[src/rtl/branch_pred_ctrl.sv]
// Branch prediction controller: 2-bit BHT lookup in IF, in-flight
// prediction queue, EXE-side misprediction detection and recovery.
module branch_pred_ctrl #(
  parameter int DATA_W    = 32,
  parameter int BHT_IDX_W = 4,
  parameter int QUE_DEPTH = 2
) (
  input  logic              clk,
  input  logic              rst,
  input  logic [DATA_W-1:0] PC_IF,
  input  logic [6:0]        opcode_IF,
  input  logic [DATA_W-1:0] PC_added,
  input  logic [DATA_W-1:0] PC_imm,
  input  logic [6:0]        opcode_EXE,
  input  logic              br_taken_EXE,
  input  logic              Istall,
  input  logic              Dstall,
  output logic              taken_sel,
  output logic              jump_sel,
  output logic [DATA_W-1:0] PC_imm_que,
  output logic              flush,
  output logic              que_full,
  output logic              que_empty,
  output logic              err_ovf,
  output logic              err_udf,
  output logic [15:0]       br_cnt,
  output logic [15:0]       miss_cnt
);

  localparam logic [6:0] BTYPE = 7'b1100011;
  localparam logic [6:0] JTYPE = 7'b1101111;
  localparam int BHT_N = 1 << BHT_IDX_W;
  localparam int PW = $clog2(QUE_DEPTH);
  localparam int CW = PW + 1;
  localparam logic [CW-1:0] FULL_CNT = CW'(QUE_DEPTH);

  typedef struct packed {
    logic                 pred;
    logic [BHT_IDX_W-1:0] idx;
    logic [DATA_W-1:0]    rec_pc;
  } rec_t;

  logic [1:0]    bht [BHT_N];
  rec_t          que [QUE_DEPTH];
  logic [PW-1:0] rd_ptr;
  logic [PW-1:0] wr_ptr;
  logic [CW-1:0] occ;

  logic                 stall;
  logic                 btype_if;
  logic                 jtype_if;
  logic                 btype_exe;
  logic [BHT_IDX_W-1:0] idx_if;
  rec_t                 head;
  logic                 resolve;
  logic                 mis;
  logic                 pop;
  logic                 push_req;
  logic                 push;
  logic                 unused;

  assign stall     = Istall | Dstall;
  assign btype_if  = (opcode_IF == BTYPE);
  assign jtype_if  = (opcode_IF == JTYPE);
  assign btype_exe = (opcode_EXE == BTYPE);
  assign idx_if    = PC_IF[BHT_IDX_W+1:2];
  assign unused    = ^{PC_IF[DATA_W-1:BHT_IDX_W+2],
                       PC_IF[1:0]};

  always_comb begin
    taken_sel = 1'b0;
    unique case (1'b1)
      jtype_if: taken_sel = 1'b1;
      btype_if: taken_sel = bht[idx_if][1];
      default:  taken_sel = 1'b0;
    endcase
  end

  assign head      = que[rd_ptr];
  assign que_empty = (occ == '0);
  assign que_full  = (occ == FULL_CNT);
  assign resolve   = btype_exe & ~que_empty;
  assign mis       = resolve & (head.pred ^ br_taken_EXE);
  assign flush     = mis & ~stall;
  assign jump_sel  = btype_exe & br_taken_EXE;
  assign PC_imm_que = que_empty ? '0 : head.rec_pc;

  // A pop frees a slot in the same cycle, so push is legal when full
  assign pop      = resolve & ~stall;
  assign push_req = btype_if & ~stall & ~flush;
  assign push     = push_req & (~que_full | pop);

  always_ff @(posedge clk) begin
    if (push) begin
      que[wr_ptr].pred   <= taken_sel;
      que[wr_ptr].idx    <= idx_if;
      que[wr_ptr].rec_pc <= taken_sel ? PC_added : PC_imm;
    end
  end

  always_ff @(posedge clk or negedge rst) begin
    if (!rst) begin
      for (int i = 0; i < BHT_N; i++) bht[i] <= 2'b01;
      rd_ptr   <= '0;
      wr_ptr   <= '0;
      occ      <= '0;
      br_cnt   <= '0;
      miss_cnt <= '0;
      err_ovf  <= 1'b0;
      err_udf  <= 1'b0;
    end else begin
      err_ovf <= push_req & ~push;
      err_udf <= btype_exe & que_empty & ~stall;
      if (pop) begin
        if (br_taken_EXE && bht[head.idx] != 2'b11)
          bht[head.idx] <= bht[head.idx] + 2'd1;
        else if (!br_taken_EXE && bht[head.idx] != 2'b00)
          bht[head.idx] <= bht[head.idx] - 2'd1;
        br_cnt   <= br_cnt + 16'd1;
        miss_cnt <= miss_cnt + 16'(mis);
      end
      // Records younger than a mispredicted branch are wrong-path
      if (flush) begin
        rd_ptr <= '0;
        wr_ptr <= '0;
        occ    <= '0;
      end else begin
        if (push) wr_ptr <= wr_ptr + PW'(1);
        if (pop)  rd_ptr <= rd_ptr + PW'(1);
        occ <= occ + CW'(push) - CW'(pop);
      end
    end
  end

endmodule

[config.mk]
export PLATFORM = asap7
export DESIGN_NAME = branch_pred_ctrl
export DESIGN_NICKNAME = d
export VERILOG_FILES = /design/src/rtl/branch_pred_ctrl.sv
export SDC_FILE = /design/constraint.sdc
export NUM_CORES = 1
export LEC_CHECK = 0
export ABC_CLOCK_PERIOD_IN_PS = 770
export BUFFER_PORTS_ARGS = -buffer_cell BUFx2_ASAP7_75t_R
export CORE_MARGIN = 3
export CORE_UTILIZATION = 55
export CORNER = TC
export CTS_CLUSTER_SIZE = 30
export DETAILED_ROUTE_END_ITERATION = 8
export PLACE_DENSITY_LB_ADDON = 0.3
export SYNTH_ARGS = -nofsm -noshare
export SYNTH_HDL_FRONTEND = slang
export SYNTH_SLANG_ARGS = --single-unit
[constraint.sdc]
# times in ps, capacitances in fF
create_clock -name clk -period 770 [get_ports clk]
set_input_delay 38.5 -clock clk [delete_from_list [all_inputs] [get_ports clk]]
set_output_delay 38.5 -clock clk [all_outputs]
set_load 0.5 [all_outputs]
==> Word level (Yosys, flattened, before mapping) <==
Memory sizes are Yosys's and may differ from the RTL's.
Cells that the tools add are included.
{ "word_totals": {"register_bits": 70, "ramBits": 74, "inputBits": 115, "output_inout_bits": 71, "elab_cells": 93, "n_memories": 1} }
{ "mem_list": {"columns": ["name", "words", "word_bits", "read_ports", "rd_ports_with_merged_regs", "write_ports", "line", "source"], "rows": [
  ["que", 2, 37, 1, 0, 1, "44", "rec_t que [QUE_DEPTH];"]
]} }
{ "op_classes": {"addsub": 8, "magnitude_cmp": 3, "n_eq_ne": 5, "n_mux": 22, "n_bitwise": 21, "n_reduce_logical": 10} }
{ "ops": {"columns": ["cell", "count"], "rows": [
  ["$mux 32", 4],
  ["$bwmux 32", 2],
  ["$eq 7x7->1 const B", 3],
  ["$add 16x1->16", 1],
  ["$add 16x1->16 const B", 1],
  ["$bmux 2 s4", 2],
  ["$mux 2", 6],
  ["$and 1x1->1", 11],
  ["$ge 5x5->1 const B", 2],
  ["$not 4->5", 2],
  ["$demux 2 s4", 1],
  ["$reduce_bool 2->1", 4],
  ["$mux 1", 6],
  ["$lt 5x1->1 const B", 1],
  ["$not 1->1", 5],
  ["$logic_and 1x1->1", 3],
  ["$add 1x1->1 const B", 2],
  ["$add 2x1->2", 1],
  ["$add 2x1->2 const B", 1],
  ["$eq 2x2->1 const B", 1],
  ["$logic_not 2->1", 1],
  ["$ne 2x2->1 const B", 1],
  ["$or 1x1->1", 2],
  ["$pmux 1 s2", 1],
  ["5 further kinds", 5]
]} }

==> Logic depth before layout (Yosys ltp) <==
Gate-level depths: netlist (run 1).
{ "logic_depth": {"ltp_word": 11, "ltp_mapped": 13, "ltp_nobuf": 9} }

==> Worst setup path before layout (run 1) <==
OpenSTA, ideal clock, no wires.
{ "synth_path": {"path_kind": "reg-to-reg", "startpoint": "register occ[1]", "endpoint": "register br_cnt[13]", "setup_ps": 18.8, "arrival_ps": 407.5, "required_ps": 751.2, "slack_ps": 343.7, "path_stages_with_launch": 11, "path_buffers": 1, "synth_period_minus_slack_ps": 426.3, "path_cell_list": "DFFASRHQNx1 NAND2x2 INVx3 OR5x1 OR5x1 OR3x1 OR4x1 BUFx3 OR4x1 INVx2 OA21x2"} }
{ "synth_via": {"elab_chain_len": 4} }
{ "synth_lines": {"columns": ["item", "line", "source"], "rows": [
  ["from (decl)", "47", "logic [CW-1:0] occ;"],
  ["from (signal assigned)", "130", "occ <= occ + CW'(push) - CW'(pop);"],
  ["$logic_not 2->1", "80", "assign que_empty = (occ == '0);"],
  ["net que_empty", "23", "output logic que_empty,"],
  ["$not 1->1", "82", "assign resolve = btype_exe & ~que_empty;"],
  ["$and 1x1->1", "82", null],
  ["$and 1x1->1", "89", "assign pop = resolve & ~stall;"],
  ["to (signal assigned)", "119", "br_cnt <= br_cnt + 16'd1;"],
  ["to (decl)", "26", "output logic [15:0] br_cnt,"]
]} }
The timed path passes the listed nets, and every way through them passes these cells.
A chain may end at the register's enable or synchronous reset.

==> Worst setup path after layout (run 1) <==
{ "layout_path": {"startpoint": "register rd_ptr", "endpoint": "register bht[27] (netlist name)"} }
{ "layout_via": {"elab_chain_len": 9, "word_cells_on_any_way": 22, "classes_between": "add/sub (2); order compare (2); eq/ne (1); mux (9); bitwise (1); reduce/logical (6); memory (1)"} }
{ "layout_lines": {"columns": ["item", "line", "source"], "rows": [
  ["from (decl)", "45", "logic [PW-1:0] rd_ptr;"],
  ["from (signal assigned)", "129", "if (pop) rd_ptr <= rd_ptr + PW'(1);"],
  ["$mem_v2 2x37 (*)", null, null],
  ["$not 4->5 (not written as such) (*)", null, null],
  ["$bmux 2 s4 (tied with other cells)", null, null],
  ["$mux 2 (not written as such) or $logic_and 1x1->1 (tied branches)", null, null],
  ["$mux 2, on equally long branches", null, null],
  ["$sub 2x1->2 (tied with other cells)", "118", "bht[head.idx] <= bht[head.idx] - 2'd1;"],
  ["$bwmux 32 (tied with other cells)", "118", null],
  ["$mux 32 or $reduce_bool 2->1 (tied branches)", null, null],
  ["$mux 32 or $reduce_and 2->1 (tied branches)", null, null],
  ["to (signal, indexed assignment)", "116", "bht[head.idx] <= bht[head.idx] + 2'd1;"],
  ["to (signal, indexed assignment)", "118", null],
  ["to (decl)", "43", "logic [1:0] bht [BHT_N];"]
]} }
Mark *: on every way between the ends. The rest lies on a longest branch, timed or not. The select of a mux whose other input is x is not followed.

==> results_dict.tcl, run 1 <==
set metrics [dict create \
    outcome "finished, final reports clean" \
    fmax_mhz 1580 \
    r2r_slack_ps 137 \
    nets 1298 \
    synth_cells 960 \
    port_buffers 157 \
    setup_tns_ps 0 \
    setup-violations-final 0 \
    dp_slack_ps 148 \
    syn_avg_cell_area_um2 0.132 \
    cp-start-kind "flop" \
    rsz0062_at_grt "false" \
    antenna_cells 0 \
    cts_tree "built" \
    cts.clk_slew.worst_paths_ps 18 \
    crit_family "simple AND/OR/NAND/NOR gates" \
    cp.depth 10 \
    synth.yosys.warnings 1 \
    wl_per_cell_um 2.39 \
    tightest_slew_ps 252 \
    synth_ff_type "DFFHQNx1" \
    cts_buffers 17 \
    synth_area_um2 126 \
    clock-skew-final_ps 8.66 \
    core_area_um2 225 \
    cts_root_buffer "BUFx4" \
    rows 55 \
    cts_htree_levels 4 \
    hpwl_um 2260 \
    register_area_um2 48.1 \
    cts_sinks 144 \
    synth_top_area_cell "DFFASRHQNx1" \
    min_period_ps 633 \
    grt_pass1_vias 8894 \
    startpoint "rd_ptr$_DFFE_PN0P_" \
    drt-total-wl_um 3120 \
    die_w_um 21.2 \
    start_util 0.563 \
    gp_congestion 0.559 \
    die_h_um 21.2 \
    multiInputGateArea_um2 67.4 \
    cp_data_required_time_ps 836 \
    yosysUniqueCellTypes 37 \
    n_fill_cell 1198 \
    worst-path-buf-inv 2 \
    area_growth_pct 17.6 \
    min_path_type "input pin to flop" \
    slew_headroom 0.212 \
    grt_first_pass_wirelength_um 4720 \
    clockBufferDepth 2 \
    critical_path_class "flop to flop" \
    crit_path_cell_trace "BUFx3, AND2x2, AO21x1, NAND2x1, OA33x2, AND4x1, NAND2x1, BUFx3, OAI22x1, AO221x1" \
    whs_ps 6.35 \
    cp_max_fo 24 \
    grt_start_max_net_pins 75 \
    fin_crit_sh 0.822 \
    endpoint "bht[27]$_DFFE_PN0P_" \
    seq_area_frac_synth 0.381 \
    p_leak_nw 139 \
    ys_ff_latch 144 \
    io_pins 186 \
    r2r_cells 10 \
    netlist.area_leader.share 0.210 \
    finalHoldViolations 0 \
    p_per_area_nw_per_um2 3480 \
    die_area_um2 448 \
    overflow 0 \
    ir_worst_vdd_mv 1.61 \
    drc 0 \
    fin_ws_ps 137 \
    drv_slew 0 \
    synth_area_leaders "DFFASRHQNx1, DFFHQNx1, NAND2x1, OA211x2, OA21x2" \
    cap_violations 0 \
    via_per_inst 7.59 \
    grt_use_total 0.0808 \
    slowest_delay_ps 104 \
    r2r_end "bht[27]$_DFFE_PN0P_" \
    cp.arrival_ps 699 \
    clk_latency_ps 89 \
    layout-drive-gt1-share 0.404 \
    vias 9911 \
    crit_slowest_cell "DFFASRHQNx1" \
    drt.antenna.violating_nets 0 \
    worst_setup_path_end_kind "flop" \
    async_flop_share 0.486 \
    drt_iter0_markers 382 \
    r2r-start "rd_ptr$_DFFE_PN0P_" \
    first_pass_iters 4 \
]
## cells by family (layout without fill, tap and decap cells)
kind of cell / Yosys count / after routing / share of synthesized area
AOI/OAI and AO/OA: 337 / 337 / 0.304
xor gates and xnor gates: 27 / 27 / 0.0346
buffers and inverters: 183 / 350 / 0.0855
DFF: 144 / 144 / 0.381
other: 1 / 70 / 0.000346
and+or+nand+nor: 268 / 268 / 0.195
## flip-flops by register name, summed over array words and instances (netlist names)
register	count
br_cnt	16
que	74
err_ovf	1
err_udf	1
miss_cnt	16
bht	32
rd_ptr	1
wr_ptr	1
occ	2
## worst min-delay path by stage
| stage | startpoint | to | cells after the start |
|---|---|---|---|
| global placement | bht[0]$_DFFE_PN1P_ | bht[0]$_DFFE_PN1P_ | 1 |
| detailed placement | bht[0]$_DFFE_PN1P_ | bht[0]$_DFFE_PN1P_ | 1 |
| floorplan | rst | bht[0]$_DFFE_PN1P_ | 0 |
| global route | Istall | err_udf$_DFF_PN0_ | 4 |
| finish | Istall | err_udf$_DFF_PN0_ | 4 |
| CTS | PC_imm[10] | que[1][10]$_DFFE_PP_ | 3 |
## cell type report
type / count / share of cell area
multi-input cells: 632 / 0.454
well taps: 110 / 0.0216
clock inverters: 14 / 0.0190
tie cells: 70 / 0.0206
clock buffers: 18 / 0.0240
flip-flops and latches: 144 / 0.324
inverters: 106 / 0.0316
repair buffers: 212 / 0.106
## Yosys cell counts, types with 3 or more instances
cell	instances
OA211x2	88
AO32x1	7
AND5x1	3
DFFHQNx1	74
OA21x2	79
BUFx2	65
XNOR2x2	24
NAND2x1	122
OAI21x1	10
OAI22x1	28
AND3x1	8
NOR2x1	21
AND4x1	17
OR3x1	17
OA22x2	5
AO21x1	57
OR4x1	38
INVx1	103
AND2x2	27
OR5x1	4
DFFASRHQNx1	70
AOI21x1	31
AO221x1	26
BUFx3	8
OR2x2	9
XNOR2x1	3
AOI22x1	3
## power by group
part	switching [W]	internal, W
logic	0.0000499	0.0000377
clock network	0.000109	0.000110
registers	0.00000605	0.000203
total	0.000165	0.000351
## worst min-delay path: cells and delay by family
family	cells	cell delay, ps
buf+inv	2	37
simple gates	2	31
## per-layer routing
| metal | GRT usage | routed length (um) | vias up |
|---|---|---|---|
| M6 | 0 | 0 | 4 |
| M1 | - | - | 3768 |
| M4 | 0.0277 | 355 | 131 |
| M7 | 0 | 0 | - |
| M2 | 0.172 | 1060 | 5316 |
| M5 | 0.0374 | 210 | 4 |
| M3 | 0.158 | 1490 | 688 |
## stage by stage
stage / instances / total power (W) / area (um2) / util
global route: 1306 / 0.000529 / 149 / 0.662
detailed placement: 1231 / 0.000299 / 139 / 0.619
finish: 1306 / 0.000517 / 149 / 0.662
floorplan: 1029 / 0.000280 / 129 / -
global placement: 1231 / 0.000298 / 139 / 0.619
CTS: 1303 / 0.000517 / 148 / 0.661
## timing repair
item,in CTS,in global routing
hold endpoints to repair,88,6
setup buffers,0,0
gates resized for setup,0,0
hold buffers,40,3
## cell usage in the layout, fill, tap and decap left out, types with 28 or more instances in the layout
cell / instances
AOI21x1: 31
OA211x2: 88
OAI22x1: 28
AO21x1: 57
BUFx2: 200
DFFHQNx1: 74
DFFASRHQNx1: 70
TIEHIx1: 70
NAND2x1: 122
OR4x1: 38
OA21x2: 79
INVx1: 103
No activity file was read; power rests on OpenSTA's default activity.
==> inputs of run 2 (changes only) <==
- ABC_CLOCK_PERIOD_IN_PS: 770 -> 640
- clock period: 770 -> 640 ps (I/O delays scaled with it)
==> run 2 against run 1 <==
Setup slack worse by 57 ps. Clock power is 31% higher. Critical path depth is 2 lower. Routed wire length is 1.5% lower. Sequential share of layout area is 0.13 points lower. Die area stayed put. Register-to-register slack worse by 57 ps. Global-route usage is 0.069 points lower. Flip-flop and latch count stayed put. Clock skew is 2.0 ps lower. Final area is 0.39% higher. Count of clock-buffer cells in the layout is 3 higher. Critical endpoint is now bht[1]$_DFFE_PN0P_. Largest power group unchanged.
==> results_dict.tcl, run 2 (synthesis results as in run 1) <==
set metrics [dict create \
    outcome "finished, final reports clean" \
    worst_setup_path_end_kind "flop" \
    io_pins 186 \
    cts_root_buffer "BUFx4" \
    grtUsagem4 0.0296 \
    seqPwrFrac 0.391 \
    gp_congestion 0.576 \
    cts_sinks 144 \
    p_leak_nw 141 \
    drt-total-wl_um 3070 \
    die_w_um 21.2 \
    reg.largest.list "que: 74 flops, bht: 32 flops" \
    instances_no_fill 1311 \
    area_growth_pct 18.0 \
    setup_tns_ps 0 \
    grt_pass1_vias 8822 \
    p_sw_frac 0.290 \
    hpwl_um 2230 \
    vias 9928 \
    rsz0062_at_grt "false" \
    top_usage_layer "M2" \
    slew_headroom 0.494 \
    drc 0 \
    cp_max_fo 18 \
    clockBufferDepth 2 \
    finalHoldViolations 0 \
    start_util 0.563 \
    fin_crit_sh 0.875 \
    cts_tree "built" \
    grt_util_m3 0.153 \
    drt_iter0_markers 396 \
    overflow 0 \
    p_sw_w 0.000187 \
    cp-start-kind "flop" \
    r2r_slack_ps 80 \
    cap_violations 0 \
    tightest_slew_ps 162 \
    die_h_um 21.2 \
    clkPwrFrac 0.445 \
    setup-violations-final 0 \
    multiInputGateArea_um2 67.4 \
    place_inst 1235 \
    largest_reg_flops 74 \
    layout_common_cells "BUFx2, NAND2x1, INVx1" \
    min_period_ps 560 \
    layout_commonest_cell "BUFx2" \
    min_path_type "input pin to flop" \
    grt_use_total 0.0801 \
    regMostFlops "que" \
    cts_resized 0 \
    cts_htree_levels 4 \
    first_pass_iters 4 \
    drv_slew 0 \
    grt_first_pass_wirelength_um 4720 \
    cp.arrival_ps 625 \
    fmax_mhz 1790 \
    register_area_um2 48.1 \
    via_per_inst 7.57 \
    die_area_um2 448 \
    p_per_area_nw_per_um2 4330 \
    core_area_um2 225 \
    grt_start_max_net_pins 75 \
    clock-skew-final_ps 6.64 \
    cts_buffers 17 \
    p_int_w 0.000458 \
    clk_latency_ps 87 \
    ir_worst_vdd_mv 1.93 \
    layout-drive-gt1-share 0.406 \
    rows 55 \
    n_fill_cell 1217 \
    globalRoutem2Util 0.171 \
    antenna_cells 0 \
    cp_data_required_time_ps 705 \
    wl_per_cell_um 2.34 \
    critical_path_class "flop to flop" \
    nets 1304 \
    cts.clk_slew.worst_paths_ps 17 \
    pwr-share-comb 0.164 \
    port_buffers 157 \
    drt.antenna.violating_nets 0 \
]
[run 2: worst max-delay path, cell delays in order, from the launching register on]
cell and delay (ps):
DFFASRHQNx1 106, INVx2 55, AO21x1 73, NAND2x1 45
OA33x2 35, AND4x1 68, OR2x2 74, AO221x1 48
OA211x2 26
[run 2: final timing paths]
check                                   startpoint                   end  depth (start not counted)
worst max-delay path            rd_ptr$_DFFE_PN0P_    bht[1]$_DFFE_PN0P_                          8
worst min-delay path                      PC_IF[2]  que[0][32]$_DFFE_PP_                          3
worst max register to register  rd_ptr$_DFFE_PN0P_    bht[1]$_DFFE_PN0P_                          8
worst min register to register  bht[0]$_DFFE_PN1P_    bht[0]$_DFFE_PN1P_                          1
max in group asynchronous                      rst   bht[24]$_DFFE_PN1P_                          4
min in group asynchronous                      rst    wr_ptr$_DFFE_PN0P_                          4
[run 2: metrics by stage]
| stage | setup WS (ps) | area, um2 | hold slack [ps] | power, W | util |
|---|---|---|---|---|---|
| 6_report | 79.8 | 149 | 5.97 | 0.000645 | 0.664 |
| 5_1_grt | 68.9 | 149 | 2.93 | 0.000661 | 0.664 |
| 4_1_cts | 92.8 | 149 | 2.08 | 0.000647 | 0.664 |
| 3_5_place_dp | 92.8 | 139 | 60.6 | 0.000359 | 0.621 |
| 3_3_place_gp | 99.6 | 139 | 60.2 | 0.000358 | 0.621 |
| 2_1_floorplan | 214 | 129 | 5.33 | 0.000337 | - |
[run 2: area by class of cell]
cell class              count  area share
inverters                 106      0.0315
clock buffers              21      0.0320
clock inverters            10      0.0111
well taps                 110      0.0215
tie cells                  70      0.0205
flip-flops and latches    144       0.323
multi-input cells         632       0.452
repair buffers            218       0.109
[run 2: timing repair]
| item | CTS | global route |
|---|---|---|
| endpoints found under the setup margin | 0 | 0 |
| hold endpoints to repair | 107 | 4 |
| setup buffers | 0 | 0 |
| hold buffers | 44 | 1 |
[run 2: power by group through the flow]
stage / clock, W / combinational (W) / sequential (W)
2_1_floorplan: 0 / 0.0000790 / 0.000258
3_3_place_gp: 0 / 0.0000995 / 0.000259
3_5_place_dp: 0 / 0.000100 / 0.000259
4_1_cts: 0.000289 / 0.000105 / 0.000252
5_1_grt: 0.000298 / 0.000111 / 0.000252
6_report: 0.000288 / 0.000106 / 0.000252
[run 2: routing by layer]
layer,up-vias,routed length (um)
M1,3780,-
M2,5315,1050
M3,687,1440
M4,144,363
M5,2,223
M6,0,0
M7,-,0
==> inputs of run 3 (changes only) <==
- ABC_CLOCK_PERIOD_IN_PS: 640 -> 560
- clock period: 640 -> 560 ps (I/O delays scaled with it)
==> run 3 against run 2 <==
Critical path depth rose by 2. Final area up 0.83%. Via count grew 1.5%. Global-route usage rose by 0.20 points. Register-to-register slack worse by 48 ps. Worst hold slack got worse by 1.8 ps. Largest cell class unchanged.
==> results_dict.tcl, run 3 (synthesis results as in run 1) <==
set metrics [dict create \
    grt_pass1_vias 9120 \
    die_area_um2 448 \
    route.m3.wl_um 1500 \
    clk_latency_ps 85 \
    setup_tns_ps 0 \
    port_buffers 157 \
    tightest_slew_ps 187 \
    min_path_type "input pin to flop" \
    rsz0062_at_grt "false" \
    largest_reg_flops 74 \
    rows 55 \
    area_growth_pct 19.0 \
    cts_post_setup_buffers_inserted 0 \
    cts_root_buffer "BUFx4" \
    cts_tree "built" \
    core_area_um2 225 \
    wl_m2_um 1090 \
    clock-skew-final_ps 5.44 \
    grt_use_total 0.0820 \
    cap_violations 0 \
    wl_per_cell_um 2.38 \
    r2r_cells 10 \
    layout_commonest_cell "BUFx2" \
    cts_htree_levels 4 \
    total_power_w 0.000733 \
    critical_path_class "flop to flop" \
    start_util 0.563 \
    drc 0 \
    drt_iter0_markers 320 \
    fin_crit_sh 0.943 \
    cts_buffers 17 \
    p_per_area_nw_per_um2 4880 \
    vias 10076 \
    finalHoldViolations 0 \
    setup-violations-final 0 \
    regMostFlops "que" \
    n_fill_cell 1178 \
    drv_slew 0 \
    p_leak_nw 143 \
    slew_headroom 0.414 \
    cp_data_required_time_ps 625 \
    clockBufferDepth 2 \
    outcome "finished, final reports clean" \
    layout_common_cells "BUFx2, NAND2x1, INVx1" \
    first_pass_iters 6 \
    placed_cell_area_um2 140 \
    reg.largest.list "que: 74 flops, bht: 32 flops" \
    fmax_mhz 1890 \
    cp-start-kind "flop" \
    cts.clk_slew.worst_paths_ps 18 \
    layout-drive-gt1-share 0.413 \
    m4_wirelength_um 334 \
    cp.arrival_ps 593 \
    nets 1317 \
    ir_worst_vdd_mv 2.39 \
    drt-total-wl_um 3150 \
    die_h_um 21.2 \
    min_delay_path_depth 4 \
    grt_start_max_net_pins 76 \
    grt_first_pass_wirelength_um 4800 \
    cp_max_fo 18 \
    via_per_inst 7.60 \
    io_pins 186 \
    worst_setup_path_end_kind "flop" \
    hpwl_um 2270 \
    die_w_um 21.2 \
    whs_ps 4.16 \
    cts_resized 0 \
    overflow 0 \
    antenna_cells 0 \
    multiInputGateArea_um2 67.4 \
    stdcell_area_um2 150 \
    register_area_um2 48.1 \
    drt.antenna.violating_nets 0 \
    cts_sinks 144 \
    min_period_ps 528 \
    gp_congestion 0.618 \
]
## run 3: changes by cell type in the layout (fill, tap and decap cells not counted)
cell,delta
BUFx3,+6
BUFx2,+5
INVx3,-3
INVx5,+3
CKINVDCx5p33,-2
CKINVDCx6p67,+2
BUFx24,-1
BUFx4f,+1
BUFx6f,+1
CKINVDCx8,+1
INVx2,+1
## run 3: final timing paths
check                                         from                     to  slack (ps)
worst min-delay path                    PC_imm[30]   que[1][30]$_DFFE_PP_           4
worst max register to register  rd_ptr$_DFFE_PN0P_    bht[25]$_DFFE_PN0P_          32
min in group asynchronous                      rst    bht[17]$_DFFE_PN0P_          14
worst min register to register  bht[0]$_DFFE_PN1P_     bht[0]$_DFFE_PN1P_          60
max in group asynchronous                      rst  br_cnt[4]$_DFFE_PN0P_         435
worst max-delay path            rd_ptr$_DFFE_PN0P_    bht[25]$_DFFE_PN0P_          32
## run 3: timing repair
action / CTS / global route
setup endpoints to repair: 0 / 0
hold buffers: 47 / 3
endpoints found under the hold margin: 92 / 5
## run 3: per-stage QoR
| stage | util | setup slack [ps] | instances |
|---|---|---|---|
| after floorplan | - | 134 | 1029 |
| after global placement | 0.624 | 52.5 | 1243 |
| after detailed placement | 0.624 | 44.7 | 1243 |
| after CTS | 0.669 | 44.3 | 1322 |
| after global routing | 0.670 | 24.6 | 1325 |
| final | 0.670 | 31.9 | 1325 |
## run 3: routing by layer
layer  global-route usage  vias to the layer above  part of all wire
M7                      0                        -                 0
M6                      0                        2                 0
M5                 0.0399                        2             0.072
M4                 0.0261                      146              0.11
M3                  0.161                      703              0.48
M2                  0.174                     5417              0.35
M1                      -                     3806                 -
## run 3: report_power, final
group          internal (W)  switching, W  total [W]
clock network      0.000179      0.000143   0.000322
logic             0.0000540     0.0000692   0.000123
registers          0.000280    0.00000830   0.000288
total              0.000512      0.000221   0.000733
## run 3: final cells by class
type / instances / area share
Multi-Input combinational cell: 632 / 0.448
Sequential cell: 144 / 0.320
Timing Repair Buffer: 231 / 0.115
Inverter: 106 / 0.0312
Clock buffer: 20 / 0.0290
Tap cell: 110 / 0.0213
Tie cell: 70 / 0.0204
Clock inverter: 12 / 0.0145
## run 3: critical path: stages (launching register included)
cell,delay [ps]
DFFASRHQNx1,90
BUFx3,50
AND2x2,32
AO21x1,44
NAND2x1,36
OA33x2,34
AND4x1,63
BUFx3,40
NOR2x1,53
OAI21x1,29
AND3x1,29
